### config.mk
export PLATFORM = asap7
export DESIGN_NAME = branch_resolver
export DESIGN_NICKNAME = d
export VERILOG_FILES = /design/src/rtl/branch_resolver.sv
export SDC_FILE = /design/constraint.sdc
export NUM_CORES = 1
export LEC_CHECK = 0
export BUFFER_PORTS_ARGS = -buffer_cell BUFx2_ASAP7_75t_R
export CAP_MARGIN = 20
export CORE_MARGIN = 1.5
export CORE_UTILIZATION = 50
export CORNER = BC
export CTS_BUF_LIST = BUFx4_ASAP7_75t_R
export DETAILED_ROUTE_END_ITERATION = 16
export PLACE_DENSITY = 0.72
export SYNTH_ARGS = -nofsm -noshare
export SYNTH_HDL_FRONTEND = slang
export SYNTH_SLANG_ARGS = --single-unit
export TNS_END_PERCENT = 1
### constraint.sdc
# times in ps, capacitances in fF
create_clock -name clk -period 385 [get_ports clk]
set_input_delay 96.25 -clock clk [delete_from_list [all_inputs] [get_ports clk]]
set_output_delay 96.25 -clock clk [all_outputs]
set_load 2 [all_outputs]
### src/rtl/branch_resolver.sv
// Branch resolver: captures one branch request, evaluates its condition and target,
// then holds a squash window after taken branches. Optional BR_MISALIGN_CHECK_EN.
module branch_resolver #(
  parameter int W            = 32,
  parameter int FLUSH_CYCLES = 2
) (
  input  logic         clk,
  input  logic         rst_n,
  input  logic         br_valid,
  output logic         br_ready,
  input  logic [2:0]   br_funct,
  input  logic [W-1:0] rs1_val,
  input  logic [W-1:0] rs2_val,
  input  logic [W-1:0] br_pc,
  input  logic [W-1:0] br_imm,
  output logic         resolved_valid,
  output logic         take,
  output logic [W-1:0] target,
  output logic         flush,
  output logic         misalign,
  output logic [1:0]   state_dbg
);

  // Handshake: a request transfers on a rising edge where br_valid && br_ready.
  // br_ready is high only in IDLE; a requester must hold br_valid until then.
  typedef enum logic [1:0] {IDLE = 2'd0, RESOLVE = 2'd1, FLUSH = 2'd2} state_t;

  localparam logic [3:0] FLUSH_LOAD = 4'(FLUSH_CYCLES);

  state_t       state, state_next;
  logic [3:0]   flush_cnt, flush_cnt_next;
  logic [2:0]   funct_q;
  logic [W-1:0] rs1_q, rs2_q, pc_q, imm_q;
  logic         cond;
  logic         misalign_calc;
  logic         take_eff;
  logic [W-1:0] target_calc;

  always_comb begin
    cond = 1'b0;
    case (funct_q)
      3'b000:  cond = (rs1_q == rs2_q);
      3'b001:  cond = (rs1_q != rs2_q);
      3'b010:  cond = 1'b1;
      3'b011:  cond = 1'b0;
      3'b100:  cond = ($signed(rs1_q) <  $signed(rs2_q));
      3'b101:  cond = ($signed(rs1_q) >= $signed(rs2_q));
      3'b110:  cond = (rs1_q <  rs2_q);
      default: cond = (rs1_q >= rs2_q);
    endcase
  end

  assign target_calc = pc_q + imm_q;

`ifdef BR_MISALIGN_CHECK_EN
  assign misalign_calc = cond && (target_calc[1:0] != 2'b00);
`else
  assign misalign_calc = 1'b0;
`endif

  // A misaligned target suppresses the redirect and the flush window.
  assign take_eff = cond && !misalign_calc;

  always_comb begin
    state_next     = state;
    flush_cnt_next = flush_cnt;
    case (state)
      IDLE: begin
        if (br_valid) state_next = RESOLVE;
      end
      RESOLVE: begin
        if (take_eff && (FLUSH_LOAD != 4'd0)) begin
          state_next     = FLUSH;
          flush_cnt_next = FLUSH_LOAD;
        end else begin
          state_next = IDLE;
        end
      end
      FLUSH: begin
        if (flush_cnt <= 4'd1) begin
          state_next     = IDLE;
          flush_cnt_next = 4'd0;
        end else begin
          flush_cnt_next = flush_cnt - 4'd1;
        end
      end
      default: begin
        state_next     = IDLE;
        flush_cnt_next = 4'd0;
      end
    endcase
  end

  always_ff @(posedge clk or negedge rst_n) begin
    if (!rst_n) begin
      state          <= IDLE;
      flush_cnt      <= 4'd0;
      funct_q        <= 3'd0;
      rs1_q          <= '0;
      rs2_q          <= '0;
      pc_q           <= '0;
      imm_q          <= '0;
      resolved_valid <= 1'b0;
      take           <= 1'b0;
      target         <= '0;
    end else begin
      state          <= state_next;
      flush_cnt      <= flush_cnt_next;
      resolved_valid <= (state == RESOLVE);
      take           <= (state == RESOLVE) && take_eff;
      if (state == IDLE && br_valid) begin
        funct_q <= br_funct;
        rs1_q   <= rs1_val;
        rs2_q   <= rs2_val;
        pc_q    <= br_pc;
        imm_q   <= br_imm;
      end
      if (state == RESOLVE) target <= target_calc;
    end
  end

`ifdef BR_MISALIGN_CHECK_EN
  always_ff @(posedge clk or negedge rst_n) begin
    if (!rst_n) misalign <= 1'b0;
    else        misalign <= (state == RESOLVE) && misalign_calc;
  end
`else
  assign misalign = 1'b0;
`endif

  assign br_ready  = (state == IDLE);
  assign flush     = (state == FLUSH);
  assign state_dbg = state;

endmodule

Yosys cells after proc, flatten, opt, wreduce, memory -nomap -nowiden

Cells that the tools add are included.

Logic and storage cells: 45
Output and inout port bits: 39
Register bits after elaboration: 171

Reductions and logical operators: 6
Add/sub/neg operators: 2
Bitwise logic cells: 1
Equality and inequality tests: 13
Order comparisons: 5
Multiplexer cells: 8

Operators with widths:

| cell                                                                              | number |
|---|---|
| 32-bit >= comparator                                                              | 2 |
| 32-bit less-than comparator                                                       | 2 |
| 32-bit adder                                                                      | 1 |
| 32-bit == test                                                                    | 1 |
| 32-bit inequality test                                                            | 1 |
| 4-bit case mux with 3 select lines                                                | 1 |
| 3-bit == test (second input constant)                                             | 3 |
| 4-bit two-way mux                                                                 | 2 |
| 1-bit case mux with 7 select lines                                                | 1 |
| 3-bit by 2-bit == test with 1-bit output (second input constant)                  | 2 |
| 2-bit two-way mux                                                                 | 3 |
| 2-bit case mux with 3 select lines                                                | 1 |
| 4-bit by 1-bit less-or-equal comparator with 1-bit output (second input constant) | 1 |
| 2-bit inequality test (second input constant)                                     | 2 |
| 2-bit AND reduction                                                               | 2 |
| 4-bit by 1-bit subtractor with 4-bit output (second input constant)               | 1 |
| 3-bit by 1-bit == test with 1-bit output (second input constant)                  | 1 |
| 3-bit logical NOT                                                                 | 1 |
| 2-bit by 1-bit == test with 1-bit output (second input constant)                  | 1 |
| 2-bit == test (second input constant)                                             | 1 |
| 1-bit logical AND                                                                 | 2 |
| 2-bit logical NOT                                                                 | 1 |
| 2-bit by 1-bit inequality test with 1-bit output (second input constant)          | 1 |
| 1-bit NOT                                                                         | 1 |

Depth between registers and ports, before layout

Word-level depth: 4
Gate-level depth with buffers: 12
Depth with buffers taken out: 12

Worst setup path before layout

No wires, ideal clock.

Kind: reg2reg
Start point: register pc_q[0]
End point: register target[30]
Path slack: 84.4 ps
Path buffers: 0
Cell stages (with the launch flop): 13
Period minus slack after synthesis: 300.6 ps
Data arrival time: 285.5 ps
Cells stage by stage: DFFASRHQNx1 NOR2x1 FAx1 MAJx2 OA211x2 OR2x2 AO221x1 OA211x2 MAJx2 MAJx2 OA21x2 XNOR2x1 AOI21x1

Longest elaborated chain between the ends: 1

RTL lines:

| element                | line | text |
|---|---|---|
| start, declared        | 33   | `logic [W-1:0] rs1_q, rs2_q, pc_q, imm_q;` |
| start signal, assigned | 115  | `pc_q <= br_pc;` |
| 32-bit adder           | 53   | `assign target_calc = pc_q + imm_q;` |
| end signal, assigned   | 118  | `if (state == RESOLVE) target <= target_calc;` |
| end, declared          | 18   | `output logic [W-1:0] target,` |

No other way between the ends.
A chain may end at the register's enable or synchronous reset.

Final worst setup path

Ends and elaborated chain as after synthesis.

==> metrics.txt <==
status finished, final reports clean; vias in the first global route about 10,000; worst setup margin ~63 ps; detailed router's first-iteration violation count 266; Yosys top cell by area DFFASRHQNx1; measured slew at the worst slew-check pin roughly 150 ps; CP Cell Sequence NOR2x1 -> FAx1 -> MAJx2 -> OA211x2 -> OR2x2 -> AO221x1 -> OA211x2 -> MAJx2 -> MAJx2 -> OA21x2 -> XNOR2x1 -> AOI21x1; Cell variety after synth 39; Async SR Flop Fraction 100.0%; Inserted Clock Buffers 17; Root Buffer BUFx4; routed wl M3 1.473 mm; Main synth FF type DFFASRHQNx1; CP top delay family compound AO/OA/AOI/OAI gates; I/O Buffers roughly 170; commonest non-fill, non-tap cell in the layout AO21x1; #FFs+latches synth 171; pwr/cell area 24,480 nW/um^2; Via density between 6 and 7; Layout Skew between 6 and 7 ps; sequential cell area fraction in the yosys report between 40% and 50%; CP endpoint kind flop; Total Power roughly 4.3 mW; CTS tree built; startpoint types flop; Fin Setup TNS 0 ps; pin count of the biggest net entering global routing 60; top-area cell type share of the netlist area between 40% and 50%; Final min period roughly 320 ps; H-tree levels 4; top cells by area, synth DFFASRHQNx1 (43%), AO21x1 (11%), XNOR2x2 (7.0%), NOR2x1 (5.5%), AND2x2 (4.6%); crit path kind reg2reg; P&R area growth vs syn 16.97%; Hold Buf Count CTS 0; postcts setup bufs 0; crit-path max FO 4; syn_area_per_cell between 0.1 and 0.15 um^2; Final Max Slew Viols 0; max cap viols 0; cell mode on critical path MAJx2; Clock Path Buffers 2; Post-DRT Antenna Nets 0; most frequent cells in the layout AO21x1 (182), DFFASRHQNx1 (171), TIEHIx1 (171); Crit path arrival time about 360 ps; WL M2 between 1 and 1.5 mm; Final Hold Fails 0; worst slack at placement 68.21 ps; GP Congestion 0.5639; initial core utilization approximately half; CTS resizes 0; first-pass GRT wire length between 4 and 5 mm; Yosys warning count 1; Die Y between 20 and 25 um; grt ovf 0; Worst-Skew Late Latency roughly 60 ps; Hold Path Class reg2reg; post-synthesis instance total ~1,000; WL final 3.033 mm; share of layout cells above drive strength 1 between 40 and 50%; hold_ws between 30 and 40 ps; Die Width slightly above 20 um; vias approximately 10,000; antenna cells 0; Critical Path Max Stage Delay approximately 55 ps; io pins between 150 and 200; Setup violations, final 0; clock slew at reported path FFs between 20 and 25 ps; CP Buf/Inv Count 0; NumNets Final 1,500; row cnt 63; fillers around 1,600; Cell Area, Synth about 150 um^2; slew margin rel. about 54%; Req. time, crit path 428 ps; wire per inst between 2 and 2.5 um; Clock Sinks 171; DRC 0; wire length on M4 between 200 and 300 um; P_leak roughly 90 nW; core area 293.9 um^2; CP max stage cell DFFASRHQNx1; Tcrit/Tclk final between 80% and 90%; Detailed Routing Iterations Pass 1 4; GRT Total Usage roughly 9.0%; highest clock rate approximately 3.1 GHz; Worst VDD drop ~0.0073 V; dpl hpwl roughly 2.3 mm; unrepaired setup endpoints after global routing false; area of the die 412.4 um^2
==> area by class of cell <==
type,count,area [um^2],area share [%]
Timing Repair Buffer,189,14.41,8.222
Multi-Input combinational cell,733,78.13,44.60
Clock buffer,19,1.939,1.107
Tie cell,172,7.523,4.294
Inverter,81,3.572,2.039
Tap cell,126,3.674,2.097
Sequential cell,171,64.82,37.00
Clock inverter,13,1.137,0.6491
==> per-layer routing <==
metal  up-vias  global-route usage, %  share of wire [%]
M1        3955                      -                  -
M2        5731                  20.28                 38
M3         522                  18.25                 49
M4         111                  2.746                8.7
M5           0                  2.757                4.3
M6           0                      0                  0
M7           -                      0                  0
==> final timing paths <==
| path | start | endpoint | slack (ps) | depth (start not counted) |
|---|---|---|---|---|
| setup / recovery | pc_q[0] | target[30] | 63 | 12 |
| hold / removal | flush_cnt[3] | flush_cnt[3] | 37 | 1 |
| setup reg to reg | pc_q[0] | target[30] | 63 | 12 |
| hold reg to reg | flush_cnt[3] | flush_cnt[3] | 37 | 1 |
| max in group asynchronous | rst_n | rs2_q[23] | 242 | 2 |
| min in group asynchronous | rst_n | target[13] | 51 | 1 |
==> synthesized netlist by cell type (all sizes together), types with 10 or more instances <==
master     instances
AO21             182
DFFASRHQN        171
NOR2              95
INV               81
AND2              80
XNOR2             70
OA21              58
BUF               44
MAJ               42
OR2               30
NAND2             29
XOR2              29
OR3               16
AND3              15
OA211             15
AO22              11
AND4              10
==> metrics by stage <==
stage | utilization, % | std cells | cell area [um^2]
after floorplan | - | 1201 | 157.2
after global placement | 58.56 | 1472 | 172.1
after detailed placement | 58.56 | 1472 | 172.1
after CTS | 59.61 | 1504 | 175.2
after global routing | 59.61 | 1504 | 175.2
final | 59.61 | 1504 | 175.2
==> report_power, final <==
group | switching, mW | leakage [nW] | internal, mW
Sequential | 0.346 | 19.8 | 1.05
Clock | 0.255 | 2.29 | 0.140
Combinational | 1.03 | 69.8 | 1.47
==> cell families after synthesis <==
group / after synthesis / synth area share [%]
flops: 171 / 43.27
compound gates: 303 / 20.46
fa+ha+maj: 43 / 3.815
other cells: 2 / 0.05840
simple gates: 288 / 17.24
buf+inv: 125 / 4.507
xor+xnor: 99 / 10.65
==> flip-flops by register name, summed over array words and instances, names as in the netlist <==
signal          cells
pc_q               32
rs2_q              32
rs1_q              32
funct_q             3
imm_q              32
take                1
state_dbg           2
target             32
resolved_valid      1
flush_cnt           4
(Power assumes the default switching activity.)
